The PDK used here is IHP SG13G2 with a modified .lib file: the timing, capacitance and power values were changed, while the .lef, .gds and wire RC files are unchanged. All results below are for the modified .lib, and differ from what the original PDK gives.

===== config.mk =====
export PLATFORM = ihp-sg13g2
export DESIGN_NAME = edge_detect_multi_flat
export DESIGN_NICKNAME = d
export VERILOG_FILES = /design/src/rtl/edge_detect_multi_if.sv /design/src/rtl/edge_detect_multi.sv /design/src/flat_wrapper.sv
export SDC_FILE = /design/constraint.sdc
export NUM_CORES = 1
export LEC_CHECK = 0
export BUFFER_PORTS_ARGS = -buffer_cell sg13g2_buf_2
export CAP_MARGIN = 20
export CORE_ASPECT_RATIO = 1.2
export CORE_MARGIN = 22
export CORE_UTILIZATION = 45
export CTS_BUF_LIST = sg13g2_buf_16
export CTS_CLUSTER_SIZE = 7
export DETAILED_ROUTE_END_ITERATION = 6
export LIB_FILES = /design/modified/sg13g2_stdcell_typ_1p20V_25C.lib
export PLACE_DENSITY = 0.78
export SLEW_MARGIN = 20
export SYNTH_ARGS = -nofsm -noshare
export SYNTH_HDL_FRONTEND = slang
export SYNTH_SLANG_ARGS = --single-unit
export TNS_END_PERCENT = 1

===== constraint.sdc =====
create_clock -name clk -period 1.7 [get_ports clk]
set_input_delay 0.51 -clock clk [delete_from_list [all_inputs] [get_ports clk]]
set_output_delay 0.51 -clock clk [all_outputs]
set_load 0.03 [all_outputs]

===== src/rtl/edge_detect_multi_if.sv =====
// Signal bundle between board-level inputs and the multi-channel edge detector.
// Direction suffixes are from the detector's point of view.
interface edge_detect_multi_if #(
  parameter int CH    = 4,
  parameter int CNT_W = 8
);
  logic [CH-1:0]       in_i;
  logic [1:0]          mode_i;
  logic [CH-1:0]       clr_i;
  logic [CH-1:0]       level_o;
  logic [CH-1:0]       pulse_o;
  logic [CH-1:0]       flag_o;
  logic [CH*CNT_W-1:0] count_o;
  logic                irq_o;

  modport master (
    output in_i, mode_i, clr_i,
    input  level_o, pulse_o, flag_o, count_o, irq_o
  );

  modport slave (
    input  in_i, mode_i, clr_i,
    output level_o, pulse_o, flag_o, count_o, irq_o
  );
endinterface


===== src/rtl/edge_detect_multi.sv =====
// Multi-channel synchronise + debounce + edge detector with sticky flags,
// saturating event counters and a combined interrupt.
module edge_detect_multi #(
  parameter int CH          = 4,
  parameter int SYNC_STAGES = 2,
  parameter int DEB_CYCLES  = 4,
  parameter int CNT_W       = 8,
  parameter bit INIT        = 1'b1
) (
  input  logic                clk,
  input  logic                rst,
  edge_detect_multi_if.slave  bus
);

  localparam int               DEB_W    = (DEB_CYCLES > 1) ? $clog2(DEB_CYCLES) : 1;
  localparam logic [DEB_W-1:0] DEB_LAST = DEB_W'(DEB_CYCLES - 1);
  localparam logic [CNT_W-1:0] CNT_MAX  = '1;
  localparam int               TOP      = SYNC_STAGES - 1;

  logic [SYNC_STAGES-1:0] sync_q  [CH];
  logic [SYNC_STAGES-1:0] sync_d  [CH];
  logic [DEB_W-1:0]       deb_q   [CH];
  logic [DEB_W-1:0]       deb_d   [CH];
  logic [CNT_W-1:0]       count_q [CH];
  logic [CNT_W-1:0]       count_d [CH];
  logic [CH-1:0]          level_q, level_d;
  logic [CH-1:0]          pulse_q, pulse_d;
  logic [CH-1:0]          flag_q,  flag_d;

  always_comb begin
    // NOTE: every next-state variable gets a default before any branch, so no latch is inferred.
    for (int i = 0; i < CH; i++) begin
      sync_d[i]  = {sync_q[i][SYNC_STAGES-2:0], bus.in_i[i]};
      level_d[i] = level_q[i];
      deb_d[i]   = '0;
      pulse_d[i] = 1'b0;

      if (sync_q[i][TOP] != level_q[i]) begin
        if (deb_q[i] == DEB_LAST) begin
          level_d[i] = sync_q[i][TOP];
          // mode is looked at only on the accepting edge; bit 0 = rising, bit 1 = falling
          pulse_d[i] = sync_q[i][TOP] ? bus.mode_i[0] : bus.mode_i[1];
        end else begin
          deb_d[i] = deb_q[i] + DEB_W'(1);
        end
      end

      flag_d[i] = pulse_q[i] | (flag_q[i] & ~bus.clr_i[i]);

      if (bus.clr_i[i]) begin
        count_d[i] = pulse_q[i] ? CNT_W'(1) : '0;
      end else if (pulse_q[i] && (count_q[i] != CNT_MAX)) begin
        count_d[i] = count_q[i] + CNT_W'(1);
      end else begin
        count_d[i] = count_q[i];
      end
    end
  end

  // NOTE: the per-channel arrays are small registers, not RAM, so they are reset like any other state.
  always_ff @(posedge clk or posedge rst) begin
    if (rst) begin
      for (int i = 0; i < CH; i++) begin
        sync_q[i]  <= {SYNC_STAGES{INIT}};
        deb_q[i]   <= '0;
        count_q[i] <= '0;
      end
      level_q <= {CH{INIT}};
      pulse_q <= '0;
      flag_q  <= '0;
    end else begin
      // NOTE: sequential state uses non-blocking assignments only, so all flops see pre-edge values.
      for (int i = 0; i < CH; i++) begin
        sync_q[i]  <= sync_d[i];
        deb_q[i]   <= deb_d[i];
        count_q[i] <= count_d[i];
      end
      level_q <= level_d;
      pulse_q <= pulse_d;
      flag_q  <= flag_d;
    end
  end

  for (genvar g = 0; g < CH; g++) begin : g_count
    assign bus.count_o[g*CNT_W +: CNT_W] = count_q[g];
  end

  assign bus.level_o = level_q;
  assign bus.pulse_o = pulse_q;
  assign bus.flag_o  = flag_q;
  assign bus.irq_o   = |flag_q;

endmodule


===== src/flat_wrapper.sv =====
// flat-port wrapper written by rule: the top's interface ports become plain ports
module edge_detect_multi_flat 
#(
  parameter int CH          = 4,
  parameter int SYNC_STAGES = 2,
  parameter int DEB_CYCLES  = 4,
  parameter int CNT_W       = 8,
  parameter bit INIT        = 1'b1
)
  (clk, rst, bus_in_i, bus_mode_i, bus_clr_i, bus_level_o, bus_pulse_o, bus_flag_o, bus_count_o, bus_irq_o);
  edge_detect_multi_if #(.CH(CH), .CNT_W(CNT_W)) bus_i ();
  input  logic clk;
  input  logic rst;
  input wire logic [$bits(bus_i.in_i)-1:0] bus_in_i;
  input wire logic [$bits(bus_i.mode_i)-1:0] bus_mode_i;
  input wire logic [$bits(bus_i.clr_i)-1:0] bus_clr_i;
  output wire logic [$bits(bus_i.level_o)-1:0] bus_level_o;
  output wire logic [$bits(bus_i.pulse_o)-1:0] bus_pulse_o;
  output wire logic [$bits(bus_i.flag_o)-1:0] bus_flag_o;
  output wire logic [$bits(bus_i.count_o)-1:0] bus_count_o;
  output wire logic [$bits(bus_i.irq_o)-1:0] bus_irq_o;
  assign bus_i.in_i = bus_in_i;
  assign bus_i.mode_i = bus_mode_i;
  assign bus_i.clr_i = bus_clr_i;
  assign bus_level_o = bus_i.level_o;
  assign bus_pulse_o = bus_i.pulse_o;
  assign bus_flag_o = bus_i.flag_o;
  assign bus_count_o = bus_i.count_o;
  assign bus_irq_o = bus_i.irq_o;
  edge_detect_multi #(.CH(CH), .SYNC_STAGES(SYNC_STAGES), .DEB_CYCLES(DEB_CYCLES), .CNT_W(CNT_W), .INIT(INIT)) u_core (.clk(clk), .rst(rst), .bus(bus_i));
endmodule

===== ihp-sg13g2_excerpts/config.mk =====
# From ihp-sg13g2/config.mk (excerpt)
# A value set with ?= is a default, which the design's own settings replace.
export DONT_USE_CELLS += \
sg13g2_lgcp_1 \
sg13g2_sighold \
sg13g2_slgcp_1 \
sg13g2_dfrbp_2
export MIN_ROUTING_LAYER    ?= Metal2
export MAX_ROUTING_LAYER    ?= Metal5

===== ihp-sg13g2_excerpts/tech.lef =====
# From ihp-sg13g2/lef/sg13g2_tech.lef (excerpt)
LAYER Metal2
  TYPE ROUTING ;
  DIRECTION VERTICAL ;
  PITCH 0.48 ;
  WIDTH 0.20 ;
END Metal2
LAYER Metal3
  TYPE ROUTING ;
  DIRECTION HORIZONTAL ;
  PITCH 0.42 ;
  WIDTH 0.20 ;
END Metal3
LAYER Metal4
  TYPE ROUTING ;
  DIRECTION VERTICAL ;
  PITCH 0.48 ;
  WIDTH 0.20 ;
END Metal4
LAYER Metal5
  TYPE ROUTING ;
  DIRECTION HORIZONTAL ;
  PITCH 0.42 ;
  WIDTH 0.20 ;
END Metal5
# From ihp-sg13g2/lef/sg13g2_stdcell.lef (excerpt)
SITE CoreSite
  CLASS CORE ;
  SIZE 0.48 BY 3.78 ;
END CoreSite

===== ihp-sg13g2_excerpts/setRC.tcl =====
# From ihp-sg13g2/setRC.tcl (excerpt)
# Resistance in kohm and capacitance in pF, per um of wire. Final timing uses extracted values instead.
set_layer_rc -layer Metal2 -resistance 2.53519E-03 -capacitance 1.69121E-04
set_layer_rc -layer Metal3 -resistance 1.54329E-03 -capacitance 1.82832E-04
set_layer_rc -layer Metal4 -resistance 6.31424E-04 -capacitance 1.66454E-04
set_layer_rc -layer Metal5 -resistance 6.84051E-04 -capacitance 8.57431E-05
set_wire_rc -signal -resistance 2.07259E-03 -capacitance 1.73072E-04
set_wire_rc -clock -resistance 2.48603E-03 -capacitance 1.44812E-04

===== ihp-sg13g2_excerpts/modified/cells.lib =====
/* modified .lib (not the original values) */
/* An excerpt, not the whole library; the values are the modified ones that the flow read. It holds,
   for a selection of cell families, the type with the most total area after synthesis of the first
   run. Some cells of the worst setup path after synthesis of the first run are included. Delay
   tables are given for some arcs of that path, cut to the rows and columns near its slews and
   loads. The other tables are samples, cut to their first index points. Other cells, attributes and
   tables are omitted. */
/* /design/modified/sg13g2_stdcell_typ_1p20V_25C.lib (modified) */
library (sg13g2_stdcell_typ_1p20V_25C) {
  delay_model : table_lookup;
  capacitive_load_unit (1,pf);
  leakage_power_unit : "1pW";
  time_unit : "1ns";
  voltage_unit : "1V";
  nom_voltage : 1.2;
  power_lut_template (POWER_7x7ds1) {
    variable_1 : input_transition_time;
    variable_2 : total_output_net_capacitance;
  }
  lu_table_template (TIMING_DELAY_7x7ds1) {
    variable_1 : input_net_transition;
    variable_2 : total_output_net_capacitance;
  }
  power_lut_template (passive_POWER_7x1ds1) {
    variable_1 : input_transition_time;
  }
  cell (sg13g2_a21oi_1) {
    area : 9.072;
    cell_leakage_power : 97.3055;
    pin (Y) {
      direction : "output";
      function : "!((A1*A2)+B1)";
      max_capacitance : 0.3;
      timing () {
        related_pin : "A1";
        timing_sense : negative_unate;
        timing_type : combinational;
        cell_rise (TIMING_DELAY_7x7ds1) {
          index_1 ("0.0186, 0.0966, 0.174");
          index_2 ("0.001, 0.0234, 0.039");
          values ( \
            "0.0525394, 0.200147, 0.300984", \
            "0.0813655, 0.236501, 0.337813", \
            "0.097145, 0.267066, 0.369667" \
          );
        }
      }
      internal_power () {
        related_pin : "B1";
        rise_power (POWER_7x7ds1) {
          index_1 ("0.0186, 0.0966, 0.174");
          index_2 ("0.001, 0.0234, 0.039");
          values ( \
            "0.00191816, 0.00230087, 0.00226557", \
            "0.00186732, 0.00208801, 0.00212909", \
            "0.00199903, 0.00202253, 0.00207343" \
          );
        }
      }
    }
    pin (A1) {
      direction : "input";
      capacitance : 0.00247141;
    }
    pin (A2) {
      direction : "input";
      capacitance : 0.00250058;
    }
    pin (B1) {
      direction : "input";
      capacitance : 0.0023602;
    }
  }
  cell (sg13g2_and3_1) {
    area : 12.7008;
    cell_leakage_power : 96.7969;
    pin (X) {
      direction : "output";
      function : "(A*B*C)";
      max_capacitance : 0.3;
      timing () {
        related_pin : "A";
        timing_sense : positive_unate;
        timing_type : combinational;
        cell_rise (TIMING_DELAY_7x7ds1) {
          index_1 ("0.0186, 0.0966, 0.174");
          index_2 ("0.001, 0.0234, 0.039");
          values ( \
            "0.0701223, 0.129096, 0.163387", \
            "0.094926, 0.154298, 0.188814", \
            "0.112982, 0.173552, 0.208085" \
          );
        }
      }
    }
    pin (A) {
      direction : "input";
      capacitance : 0.00248501;
    }
    pin (B) {
      direction : "input";
      capacitance : 0.00246412;
    }
    pin (C) {
      direction : "input";
      capacitance : 0.00247203;
    }
  }
  cell (sg13g2_buf_4) {
    area : 14.5152;
    cell_leakage_power : 175.424;
    pin (X) {
      direction : "output";
      function : "A";
      max_capacitance : 1.2;
      timing () {
        related_pin : "A";
        timing_sense : positive_unate;
        timing_type : combinational;
        cell_rise (TIMING_DELAY_7x7ds1) {
          index_1 ("0.0186, 0.0966, 0.174");
          index_2 ("0.001, 0.0936");
          values ( \
            "0.0616505, 0.127431", \
            "0.0979289, 0.164738", \
            "0.1236, 0.192561" \
          );
        }
      }
    }
    pin (A) {
      direction : "input";
      capacitance : 0.00310981;
    }
  }
  cell (sg13g2_dfrbpq_1) {
    area : 48.9888;
    cell_leakage_power : 444.149;
    pin (Q) {
      direction : "output";
      function : "IQ";
      max_capacitance : 0.3;
      timing () {
        related_pin : "CLK";
        timing_sense : non_unate;
        timing_type : rising_edge;
        cell_fall (TIMING_DELAY_7x7ds1) {
          index_1 ("0.0186, 0.0966, 0.174");
          index_2 ("0.0234, 0.039");
          values ( \
            "0.173568, 0.202297", \
            "0.204888, 0.23373", \
            "0.225849, 0.25466" \
          );
        }
      }
    }
    pin (CLK) {
      direction : "input";
      capacitance : 0.00199417;
      internal_power () {
        rise_power (passive_POWER_7x1ds1) {
          index_1 ("0.0186, 0.0966, 0.174");
          values ( \
            "0.00729089, 0.00703593, 0.00705335" \
          );
        }
      }
    }
    pin (D) {
      direction : "input";
      capacitance : 0.00102213;
    }
    pin (RESET_B) {
      direction : "input";
      capacitance : 0.0036624;
    }
    ff (IQ,IQN) {
      clear : "RESET_B'";
      clocked_on : "CLK";
      next_state : "D";
    }
  }
  cell (sg13g2_inv_1) {
    area : 5.4432;
    cell_leakage_power : 32.1316;
    pin (Y) {
      direction : "output";
      function : "!(A)";
      max_capacitance : 0.3;
      timing () {
        related_pin : "A";
        timing_sense : negative_unate;
        timing_type : combinational;
        cell_rise (TIMING_DELAY_7x7ds1) {
          index_1 ("0.0186, 0.0966");
          index_2 ("0.001, 0.0234, 0.039");
          values ( \
            "0.0277623, 0.114611, 0.172985", \
            "0.0537751, 0.171962, 0.232662" \
          );
        }
      }
    }
    pin (A) {
      direction : "input";
      capacitance : 0.00255203;
    }
  }
  cell (sg13g2_mux2_1) {
    area : 18.144;
    cell_leakage_power : 137.95;
    pin (X) {
      direction : "output";
      function : "(!S*A0)+(S*A1)";
      max_capacitance : 0.3;
      timing () {
        related_pin : "A0";
        timing_sense : positive_unate;
        timing_type : combinational;
        cell_rise (TIMING_DELAY_7x7ds1) {
          index_1 ("0.0186, 0.0966, 0.174");
          index_2 ("0.001, 0.0234");
          values ( \
            "0.0738744, 0.139909", \
            "0.107082, 0.173428", \
            "0.12968, 0.196861" \
          );
        }
      }
      internal_power () {
        related_pin : "S";
        rise_power (POWER_7x7ds1) {
          index_1 ("0.0186, 0.0966, 0.174");
          index_2 ("0.001, 0.0234, 0.039");
          values ( \
            "0.0087137, 0.00907908, 0.00910548", \
            "0.00862601, 0.00897286, 0.00902892", \
            "0.00859606, 0.00887494, 0.00893408" \
          );
        }
      }
    }
    pin (A0) {
      direction : "input";
      capacitance : 0.00275274;
    }
    pin (A1) {
      direction : "input";
      capacitance : 0.00285576;
    }
    pin (S) {
      direction : "input";
      capacitance : 0.00499981;
    }
  }
  cell (sg13g2_nand3_1) {
    area : 9.072;
    cell_leakage_power : 92.4159;
    pin (Y) {
      direction : "output";
      function : "!(A*B*C)";
      max_capacitance : 0.3;
      timing () {
        related_pin : "A";
        timing_sense : negative_unate;
        timing_type : combinational;
        cell_rise (TIMING_DELAY_7x7ds1) {
          index_1 ("0.0186, 0.0966");
          index_2 ("0.001, 0.0234, 0.039");
          values ( \
            "0.0327918, 0.114416, 0.169761", \
            "0.0630966, 0.169431, 0.226556" \
          );
        }
      }
    }
    pin (A) {
      direction : "input";
      capacitance : 0.00233261;
    }
    pin (B) {
      direction : "input";
      capacitance : 0.00243769;
    }
    pin (C) {
      direction : "input";
      capacitance : 0.00241313;
    }
  }
  cell (sg13g2_nor2_1) {
    area : 7.2576;
    cell_leakage_power : 72.1434;
    pin (Y) {
      direction : "output";
      function : "!(A+B)";
      max_capacitance : 0.3;
      timing () {
        related_pin : "A";
        timing_sense : negative_unate;
        timing_type : combinational;
        cell_rise (TIMING_DELAY_7x7ds1) {
          index_1 ("0.0186, 0.0966, 0.174");
          index_2 ("0.001, 0.0234");
          values ( \
            "0.0444648, 0.183292", \
            "0.0695472, 0.216282", \
            "0.0831761, 0.245068" \
          );
        }
      }
    }
    pin (A) {
      direction : "input";
      capacitance : 0.00328393;
    }
    pin (B) {
      direction : "input";
      capacitance : 0.00315258;
    }
  }
  cell (sg13g2_o21ai_1) {
    area : 9.072;
    cell_leakage_power : 75.984;
    pin (Y) {
      direction : "output";
      function : "!((A1+A2)*B1)";
      max_capacitance : 0.3;
      timing () {
        related_pin : "A1";
        timing_sense : negative_unate;
        timing_type : combinational;
        cell_rise (TIMING_DELAY_7x7ds1) {
          index_1 ("0.0186, 0.0966");
          index_2 ("0.001, 0.0234, 0.039");
          values ( \
            "0.078873, 0.26388, 0.390561", \
            "0.112511, 0.302118, 0.429133" \
          );
        }
      }
    }
    pin (A1) {
      direction : "input";
      capacitance : 0.0032704;
    }
    pin (A2) {
      direction : "input";
      capacitance : 0.00324038;
    }
    pin (B1) {
      direction : "input";
      capacitance : 0.00311334;
    }
  }
  cell (sg13g2_or4_1) {
    area : 14.5152;
    cell_leakage_power : 84.3941;
    pin (X) {
      direction : "output";
      function : "(A+B+C+D)";
      max_capacitance : 0.3;
      timing () {
        related_pin : "A";
        timing_sense : positive_unate;
        timing_type : combinational;
        cell_fall (TIMING_DELAY_7x7ds1) {
          index_1 ("0.0186, 0.0966");
          index_2 ("0.0234, 0.039, 0.0648");
          values ( \
            "0.37441, 0.430666, 0.515979", \
            "0.410255, 0.467496, 0.55211" \
          );
        }
      }
    }
    pin (A) {
      direction : "input";
      capacitance : 0.00263961;
    }
    pin (B) {
      direction : "input";
      capacitance : 0.00254709;
    }
    pin (C) {
      direction : "input";
      capacitance : 0.00251368;
    }
    pin (D) {
      direction : "input";
      capacitance : 0.00242994;
    }
  }
  cell (sg13g2_xnor2_1) {
    area : 14.5152;
    cell_leakage_power : 188.924;
    pin (Y) {
      direction : "output";
      function : "!(A^B)";
      max_capacitance : 0.3;
      timing () {
        related_pin : "A";
        timing_sense : non_unate;
        timing_type : combinational;
        cell_rise (TIMING_DELAY_7x7ds1) {
          index_1 ("0.0186, 0.0966, 0.174");
          index_2 ("0.001, 0.0234, 0.039");
          values ( \
            "0.0647314, 0.221834, 0.328853", \
            "0.097506, 0.260114, 0.367566", \
            "0.117866, 0.293177, 0.401557" \
          );
        }
      }
    }
    pin (A) {
      direction : "input";
      capacitance : 0.00607153;
    }
    pin (B) {
      direction : "input";
      capacitance : 0.00549537;
    }
  }
}

The following results are with the modified .lib, not the original.
== The excerpt's cells in the synthesized netlist of the first run ==
{| class="wikitable"
|+ Cells by type
! library cell !! count !! total area (µm²)
|-
| dfrbpq_1 || 60 || 2939.3
|-
| a21oi_1 || 39 || 353.8
|-
| mux2_1 || 10 || 181.4
|-
| and3_1 || 14 || 177.8
|-
| nand3_1 || 17 || 154.2
|-
| nor2_1 || 17 || 123.4
|-
| xnor2_1 || 8 || 116.1
|-
| inv_1 || 21 || 114.3
|-
| o21ai_1 || 6 || 54.4
|-
| buf_4 || 2 || 29.0
|-
| or4_1 || 1 || 14.5
|-
| types not in the excerpt (12) || 72 || 754.8
|-
| total || 267 || 5013.2
|}

== Slew, load and delay along the worst setup path after synthesis of the first run ==
Ideal clock, no wire load.

* Kind: reg2out
* Launch clock arrival: 0.0000 ns

{| class="wikitable"
|+ Arcs
! library cell !! pins !! transitions !! slew at the input (ns) !! load capacitance (pF) !! arc delay (ns)
|-
| dfrbpq_1 || CLK -> Q || rise -> fall || 0.0000 || 0.0349 || 0.1872
|-
| or4_1 || A -> X || fall -> fall || 0.0937 || 0.0300 || 0.4331
|}

* Data arrival time: 0.6204 ns
* Data required time: 1.1900 ns
* Slack: 0.5696 ns

The following results are with the modified .lib, not the original.
==> results.yml, run 1 <==
detailed_routing:
  finalWirelength_um: 9060
  route.antenna.remaining_nets: 0
  post_drt_wl_per_cell_um: 25.1
  via_count: 2217
  initial_drt_markers: 121
  drt_first_pass_iters: 4
  drcViolationCount: 0
  viasPerCell: 6.14
worst_setup_path:
  timing.critical_path.arrival_ns: 0.70
  r2r-end: "u_core.bus.count_o[28]$_DFFE_PP0P_"
  critical_path_capture_point_type: "primary output"
  ff2ff_setup_slack_ns: 0.85
  critical_path_buf_inv_count: 1
  cp_top_family: "simple AND/OR/NAND/NOR gates"
  timing.critical_path.fanout_max: 3
  critical_path_depth: 2
  worst_setup_path_startpoint: "u_core.bus.flag_o[0]$_DFF_PP0_"
  timing.rr.start: "u_core.bus.pulse_o[3]$_DFF_PP0_"
  cp-start-kind: "register"
  critical-path-slowest-cell: "sg13g2_or4_1"
  crit_type: "reg -> out"
  cp_data_required_time_ns: 1.19
  slowest_delay_ns: 0.28
  timing_endpoint_of_the_critical_path: "bus_irq_o"
  timing.reg2reg.worst_path_depth: 4
  crit_path_cells: "or4_1 > buf_2"
clock_network:
  cts_inserted_buffers: 17
  number_of_h_tree_branching_levels: 4
  post_cts_hold_buffer_count: 0
  clk_transition_reported_paths_ns: 0.02
  worst_skew_pair.late_latency_ns: 0.16
  clk_root_buffer_cell: "sg13g2_buf_16"
  cts.repair_timing.setup_buffer_count: 0
  tritoncts_num_sinks: 60
  post_cts_resized: 0
  clock_path_buffers: 2
  tritoncts: "done"
sta:
  setup-tns-final_ns: 0
  finalSetupViolations: 0
  max_freq_mhz: 825
  post-route-period-util_pct: 71.3
  fin_hold_ws_ns: 0.156
  worst_slack_ns: 0.488
  finalWorstPathRequiredPeriod_ns: 1.21
  rsz0062_at_grt: "no"
  timing_max_transition_violations_final: 0
  clock-skew-final_ns: 0.00250
  tightestPinTransition_ns: 0.185
  number_of_max_fanout_violations_in_the_final_report: 1
  hold_viol_final: 0
  slew_headroom_pct: 92.6
flow_run:
  cap_viol_max_count: 0
synth:
  yosys_warnings: 1
  synth_seq_cells: 60
  yosysSeqAreaShare_pct: 58.6
  synth.net_count: 279
  synth_top_area_share_pct: 58.6
  synth_cell_type_count: 23
  synth_area_leader_cell: "sg13g2_dfrbpq_1"
  synth.cell_area_mm2: 0.00501
  synthTopCellsByArea: "sg13g2_dfrbpq_1, sg13g2_a21oi_1, sg13g2_mux2_1, sg13g2_and3_1, sg13g2_and4_1"
  netlist_instances: 267
  synth.avg_cell_area_um2: 18.8
status:
  result_of_the_run: "finished with violations"
  violated_checks: "max-fanout violations"
placement:
  port_buffers: 56
  pre_cts_ws_ns: 0.511
  dp.final_hpwl_um: 6920
  globalplace.congestion: 0.498
worst_hold_path:
  worstHoldPathType: "reg -> reg"
floorplan:
  overall_die_height_um: 160
  floorplan.die_area_mm2: 0.0224
  initial_util_pct: 46.0
  fp-row-count: 30
  coreArea_mm2: 0.0109
  well_tap_count: 0
  ioPinCount: 57
  chipWidth_um: 140
finish:
  drive_gt1_share_pct: 20.5
  share_of_the_core_filled_with_cells_in_the_final_layout_pct: 58.9
  filler_cell_count: 563
  antenna_cells: 0
  flow.area_growth_from_synthesis_pct: 27.8
  finalNetCount: 371
grt:
  grt_pass1_wl_um: 14600
  grt.overflow.total: 0
  grt_util_all_layers_pct: 5.93
  initial_antenna_violation_count: 0
  first_global_vias: 2225
  grt_max_degree: 17
power:
  power_density_mw_per_mm2: 541
  total_power_mw: 3.46
  leakage_nw: 237
  worst_ir_drop_vdd_v: 0.00448
layout make-up:
class                      count  area (um^2)  area share [%]
clock buffer                  17          771            12.0
clock inverter                 4         21.8           0.340
inverter                      21          114            1.78
timing repair buffer          80          684            10.7
sequential                    60         2940            45.9
multi-input combinational    179         1880            29.3
where the power goes:
part           total (mW)  internal [mW]  switching (mW)
logic               0.370          0.160           0.210
registers            1.50           1.41          0.0905
clock network        1.59           1.17           0.422
total                3.46           2.74           0.722
synthesized netlist by cell type:
| library cell | count |
|---|---|
| sg13g2_a21o_1 | 4 |
| sg13g2_nand3_1 | 17 |
| sg13g2_nand2_1 | 10 |
| sg13g2_and2_1 | 5 |
| sg13g2_xnor2_1 | 8 |
| sg13g2_buf_4 | 2 |
| sg13g2_nor2_1 | 17 |
| sg13g2_o21ai_1 | 6 |
| sg13g2_nor3_1 | 12 |
| sg13g2_nor2b_1 | 10 |
| sg13g2_and4_1 | 11 |
| sg13g2_nand4_1 | 8 |
| sg13g2_buf_1 | 3 |
| sg13g2_nor4_1 | 2 |
| sg13g2_and3_1 | 14 |
| sg13g2_buf_2 | 1 |
| sg13g2_dfrbpq_1 | 60 |
| sg13g2_inv_1 | 21 |
| sg13g2_a21oi_1 | 39 |
| sg13g2_mux2_1 | 10 |
| sg13g2_or4_1 | 1 |
| sg13g2_buf_8 | 1 |
| sg13g2_nand3b_1 | 5 |
registers in the layout, summed over array words and instances, names as in the netlist:
name	count
u_core.sync_q	4
u_core.bus.level_o	4
u_core.bus.count_o	32
u_core.sync_d	4
u_core.deb_q	8
u_core.bus.flag_o	4
u_core.bus.pulse_o	4
stage by stage:
step / instances / area, um^2
detailed placement: 340 / 5610
global placement: 339 / 5610
CTS: 361 / 6410
global route: 361 / 6410
floorplan: 267 / 5010
finish: 361 / 6410
cell usage in the layout, fill, tap and decap left out:
cell             synthesis  layout
sg13g2_nor3_1           12      12
sg13g2_buf_1             3      23
sg13g2_or4_1             1       1
sg13g2_and3_1           14      14
sg13g2_nand3_1          17      17
sg13g2_nand3b_1          5       5
sg13g2_and4_1           11      11
sg13g2_nor4_1            2       2
sg13g2_mux2_1           10      10
sg13g2_nor2b_1          10      10
sg13g2_and2_1            5       5
sg13g2_buf_2             1      57
sg13g2_buf_16            0      17
sg13g2_a21oi_1          39      39
sg13g2_nand2_1          10      10
sg13g2_xnor2_1           8       8
sg13g2_inv_1            21      25
sg13g2_nand4_1           8       8
sg13g2_a21o_1            4       4
sg13g2_nor2_1           17      17
sg13g2_dfrbpq_1         60      60
sg13g2_o21ai_1           6       6
logic make-up (layout without fill, tap and decap cells):
kind of cell,count (synthesis),after routing,share of synthesized area (%)
compound gates,49,49,9.16
xor+xnor,8,8,2.32
buf+inv,28,122,3.94
flops,60,60,58.6
mux,10,10,3.62
simple gates,112,112,22.3
worst reg2reg max path: stages, from the launching register on:
cell             delay (ns)
sg13g2_dfrbpq_1        0.14
sg13g2_buf_1           0.12
sg13g2_nand4_1         0.22
sg13g2_nor4_1          0.19
sg13g2_nor3_1          0.08
worst min-delay path by stage:
stage,startpoint,endpoint,slack (ns),depth (start not counted)
after floorplan,u_core.sync_d[1]$_DFF_PP1_,u_core.sync_q[1]$_DFF_PP1_,0.15,0
after global placement,u_core.sync_d[3]$_DFF_PP1_,u_core.sync_q[3]$_DFF_PP1_,0.15,0
after detailed placement,u_core.sync_d[5]$_DFF_PP1_,u_core.sync_q[5]$_DFF_PP1_,0.15,0
after CTS,u_core.sync_d[5]$_DFF_PP1_,u_core.sync_q[5]$_DFF_PP1_,0.16,0
after global routing,u_core.sync_d[3]$_DFF_PP1_,u_core.sync_q[3]$_DFF_PP1_,0.15,0
final,u_core.sync_d[5]$_DFF_PP1_,u_core.sync_q[5]$_DFF_PP1_,0.16,0
routing by layer:
layer   track usage [%]  routed length, um  up-vias
Metal5                0                  0        -
Metal4           0.0205                180        0
Metal3             8.35               3740       42
Metal2             16.3               5140      998
Metal1                -                  -     1177
Note: power is estimated with default switching activity, not from simulation.
==> inputs of run 2 (changes only) <==
clock period = 1 ns   (was 1.7 ns; I/O delays follow)
The following results are with the modified .lib, not the original.
==> results.yml, run 2 (synthesis results as in run 1) <==
status:
  result_of_the_run: "finished with violations"
  violated_checks: "max-fanout violations"
detailed_routing:
  post_drt_wl_per_cell_um: 24.1
  finalWirelength_um: 8540
  route.antenna.remaining_nets: 0
  via_count: 2092
  drt_first_pass_iters: 4
  initial_drt_markers: 111
  viasPerCell: 5.89
  drcViolationCount: 0
clock_network:
  cts_inserted_buffers: 17
  clk_root_buffer_cell: "sg13g2_buf_16"
  number_of_h_tree_branching_levels: 4
  tritoncts_num_sinks: 60
  post_cts_hold_buffer_count: 0
  tritoncts: "done"
  clk_transition_reported_paths_ns: 0.02
  worst_skew_pair.late_latency_ns: 0.16
  clock_path_buffers: 2
worst_setup_path:
  critical_path_buf_inv_count: 1
  cp-start-kind: "register"
  timing.critical_path.fanout_max: 2
  critical_path_depth: 2
  cp_top_family: "simple AND/OR/NAND/NOR gates"
  crit_type: "reg -> out"
  timing.critical_path.arrival_ns: 0.68
  crit_path_cells: "or4_1 > buf_8"
  critical_path_capture_point_type: "primary output"
  cp_data_required_time_ns: 0.70
  timing.reg2reg.worst_path_depth: 3
  critical-path-slowest-cell: "sg13g2_or4_1"
  slowest_delay_ns: 0.29
sta:
  finalSetupViolations: 0
  finalWorstPathRequiredPeriod_ns: 0.982
  clock-skew-final_ns: 0.00629
  max_freq_mhz: 1020
  post-route-period-util_pct: 98.2
  hold_viol_final: 0
  rsz0062_at_grt: "yes"
  timing_max_transition_violations_final: 0
  number_of_max_fanout_violations_in_the_final_report: 1
  slew_headroom_pct: 93.7
  tightestPinTransition_ns: 0.157
grt:
  grt.overflow.total: 0
  grt_max_degree: 17
  grt_pass1_wl_um: 13700
  initial_antenna_violation_count: 0
  first_global_vias: 2124
  grt_util_all_layers_pct: 5.57
power:
  leakage_nw: 242
  power_density_mw_per_mm2: 921
  worst_ir_drop_vdd_v: 0.0102
  total_power_mw: 5.89
floorplan:
  chipWidth_um: 140
  ioPinCount: 57
  initial_util_pct: 46.0
  floorplan.die_area_mm2: 0.0224
  well_tap_count: 0
  fp-row-count: 30
  overall_die_height_um: 160
  coreArea_mm2: 0.0109
worst_hold_path:
  timing.hold.worst_path_depth: 0
  worstHoldPathType: "reg -> reg"
finish:
  mostFrequentLayoutCell: "sg13g2_buf_2"
  flow.area_growth_from_synthesis_pct: 27.5
  antenna_cells: 0
  finalNetCount: 365
  final_cell_area_mm2: 0.00639
  most-common-layout-cells: "sg13g2_buf_2, sg13g2_dfrbpq_1, sg13g2_a21oi_1"
  share_of_the_core_filled_with_cells_in_the_final_layout_pct: 58.7
  drive_gt1_share_pct: 22.8
  largest_reg_flops: 32
placement:
  placement.cell_area_mm2: 0.00557
  globalplace.congestion: 0.503
  dp.final_hpwl_um: 6630
  port_buffers: 56
flow_run:
  cap_viol_max_count: 0
[run 2: cell type report]
class / instances / area, um^2
clock buffers: 17 / 771
clock inverters: 4 / 21.8
fillers: 547 / 4500
inverters: 21 / 116
multi-input cells: 179 / 1880
flip-flops and latches: 60 / 2940
repair buffers: 74 / 666
[run 2: per-stage QoR]
stage               std cells  TNS [ns]  setup slack, ns  hold WS (ns)
finish                    355         0           0.0180         0.157
global route              355  -0.00999         -0.00999         0.159
CTS                       355  -0.00267         -0.00267         0.158
detailed placement        332         0            0.170         0.154
global placement          332         0            0.175         0.152
floorplan                 267         0           0.0351         0.151
[run 2: path summary, 6_finish.rpt]
check / from / endpoint / slack, ns
max: u_core.bus.flag_o[2]$_DFF_PP0_ / bus_irq_o / 0.02
min: u_core.sync_d[5]$_DFF_PP1_ / u_core.sync_q[5]$_DFF_PP1_ / 0.16
max reg2reg: u_core.bus.pulse_o[2]$_DFF_PP0_ / u_core.bus.count_o[20]$_DFFE_PP0P_ / 0.22
min reg2reg: u_core.sync_d[5]$_DFF_PP1_ / u_core.sync_q[5]$_DFF_PP1_ / 0.16
max in group asynchronous: rst / u_core.bus.count_o[25]$_DFFE_PP0P_ / 0.38
min in group asynchronous: rst / u_core.deb_q[6]$_DFF_PP0_ / 0.38
[run 2: routing by layer]
metal / track usage, % / routed length [um] / up-vias
Metal5: 0 / 0 / -
Metal4: 0 / 34 / 0
Metal3: 8.26 / 3500 / 12
Metal2: 14.8 / 5010 / 915
Metal1: - / - / 1165
[run 2: power by group]
part           switching [mW]  internal, mW
sequential              0.152          2.40
combinational           0.358         0.293
clock                   0.696          1.99
[run 2: repair_timing]
| item | 4_1_cts | 5_1_grt |
|---|---|---|
| endpoints found under the setup margin | 1 | 1 |
| resized for setup | 2 | 0 |
| pin swaps | 1 | 0 |
| setup buffers | 2 | 0 |
| endpoints found under the hold margin | 0 | 0 |
[run 2: worst reg2reg max path, delay by kind of cell (launching register included)]
family,cells,stage delay [ns]
DFF,1,0.20
muxes,1,0.16
and+or+nand+nor,2,0.33
==> inputs of run 3 (changes only) <==
CORE_MARGIN = 24   (was 22)
The following results are with the modified .lib, not the original.
==> results.yml, run 3 (synthesis results as in run 1) <==
status:
  result_of_the_run: "finished with violations"
  violated_checks: "max-fanout violations, negative setup slack"
power:
  total_power_mw: 5.92
  switchingPower_mw: 1.24
  swShare_pct: 20.9
  leakage_nw: 222
  worst_ir_drop_vdd_v: 0.00887
  seqPwrFrac_pct: 43.1
  power.share.combinational_pct: 11.2
  power_report.internal_total_mw: 4.68
  clock_power_share_pct: 45.7
  power_density_mw_per_mm2: 926
sta:
  rsz0062_at_grt: "yes"
  tightestPinTransition_ns: 0.167
  number_of_max_fanout_violations_in_the_final_report: 1
  timing_max_transition_violations_final: 0
  finalSetupViolations: 1
  max_freq_mhz: 988
  post-route-period-util_pct: 101
  fin_hold_ws_ns: 0.154
  worst_slack_ns: -0.0126
  slew_headroom_pct: 93.3
  setup-tns-final_ns: -0.0126
  clock-skew-final_ns: 0.0126
  hold_viol_final: 0
  finalWorstPathRequiredPeriod_ns: 1.01
worst_setup_path:
  timing.critical_path.arrival_ns: 0.71
  critical_path_capture_point_type: "primary output"
  timing.rr.start: "u_core.bus.pulse_o[2]$_DFF_PP0_"
  cp_data_required_time_ns: 0.70
  worst_setup_path_startpoint: "u_core.bus.flag_o[3]$_DFF_PP0_"
  crit_type: "reg -> out"
  timing.critical_path.fanout_max: 3
  cp-start-kind: "register"
finish:
  largest_reg_flops: 32
  flow.area_growth_from_synthesis_pct: 27.5
  finalNonFillerCells: 356
  most-common-layout-cells: "sg13g2_dfrbpq_1, sg13g2_buf_2, sg13g2_a21oi_1"
  finalNetCount: 366
  final_cell_area_mm2: 0.00639
  share_of_the_core_filled_with_cells_in_the_final_layout_pct: 60.7
  mostFrequentLayoutCell: "sg13g2_dfrbpq_1"
  antenna_cells: 0
  drive_gt1_share_pct: 21.9
clock_network:
  cts_inserted_buffers: 17
  clk_root_buffer_cell: "sg13g2_buf_16"
  clock_path_buffers: 2
  number_of_h_tree_branching_levels: 4
  post_cts_hold_buffer_count: 0
  clk_transition_reported_paths_ns: 0.02
  tritoncts_num_sinks: 60
  tritoncts: "done"
  worst_skew_pair.late_latency_ns: 0.17
grt:
  grt_max_degree: 17
  grt_util_all_layers_pct: 5.50
  grt_pass1_wl_um: 14300
  first_global_vias: 2148
  grt.overflow.total: 0
  initial_antenna_violation_count: 0
detailed_routing:
  metal2Wirelength_um: 5290
  viasPerCell: 6.07
  metal4RoutedLength_um: 281
  drt_first_pass_iters: 4
  initial_drt_markers: 98
  post_drt_wl_per_cell_um: 25.7
  drcViolationCount: 0
  via_count: 2160
  route.antenna.remaining_nets: 0
  routed-wl-metal3_um: 3600
  finalWirelength_um: 9160
floorplan:
  chipWidth_um: 144
  well_tap_count: 0
  initial_util_pct: 47.6
  floorplan.die_area_mm2: 0.0236
  fp-row-count: 29
  coreArea_mm2: 0.0105
  ioPinCount: 57
  overall_die_height_um: 164
worst_hold_path:
  hold_path.startpoint: "u_core.sync_d[5]$_DFF_PP1_"
  worstHoldPathType: "reg -> reg"
placement:
  port_buffers: 56
  dp.cells: 334
  dp.final_hpwl_um: 6670
  pre_cts_ws_ns: 0.146
  globalplace.congestion: 0.493
  placement.cell_area_mm2: 0.00557
flow_run:
  cap_viol_max_count: 0
run 3: cell types whose count changed in the layout (fill, tap and decap cells not counted), sizes merged:
cell / change
buf: +1
run 3: final cells by class:
class                      instances  area (um^2)
timing repair buffer              75          664
inverter                          21          116
fill                             534         4130
multi-input combinational        179         1880
clock buffer                      17          771
sequential                        60         2940
clock inverter                     4         21.8
run 3: worst paths after layout:
kind | end | slack (ns) | cells past startpoint
worst max-delay path | bus_irq_o | -0.01 | 2
worst min-delay path | u_core.sync_q[5]$_DFF_PP1_ | 0.15 | 0
worst max register to register | u_core.bus.count_o[20]$_DFFE_PP0P_ | 0.19 | 3
worst min register to register | u_core.sync_q[5]$_DFF_PP1_ | 0.15 | 0
max in group asynchronous | u_core.deb_q[5]$_DFF_PP0_ | 0.32 | 4
min in group asynchronous | u_core.bus.pulse_o[2]$_DFF_PP0_ | 0.38 | 2
run 3: what timing repair did:
item,CTS,global route
endpoints found under the hold margin,0,0
endpoints found under the setup margin,1,1
pin swaps,1,1
gates resized for setup,1,3
setup buffers,0,1
run 3: per-layer routing:
metal   global-route usage, %  share of wire (%)
Metal4                  0.275                3.1
Metal3                   7.78                 39
Metal5                      0                  0
Metal2                   14.9                 58
run 3: power by group through the flow:
stage / logic [mW] / clock network (mW) / registers (mW)
4_1_cts: 0.663 / 2.76 / 2.55
5_1_grt: 0.747 / 2.86 / 2.59
6_report: 0.660 / 2.71 / 2.55
2_1_floorplan: 0.397 / 0 / 2.57
3_5_place_dp: 0.648 / 0 / 2.56
3_3_place_gp: 0.622 / 0 / 2.55
run 3: critical path, stage by stage (launching register included):
cell and delay (ns):
sg13g2_dfrbpq_2 0.15, sg13g2_or4_1 0.31, sg13g2_buf_8 0.09
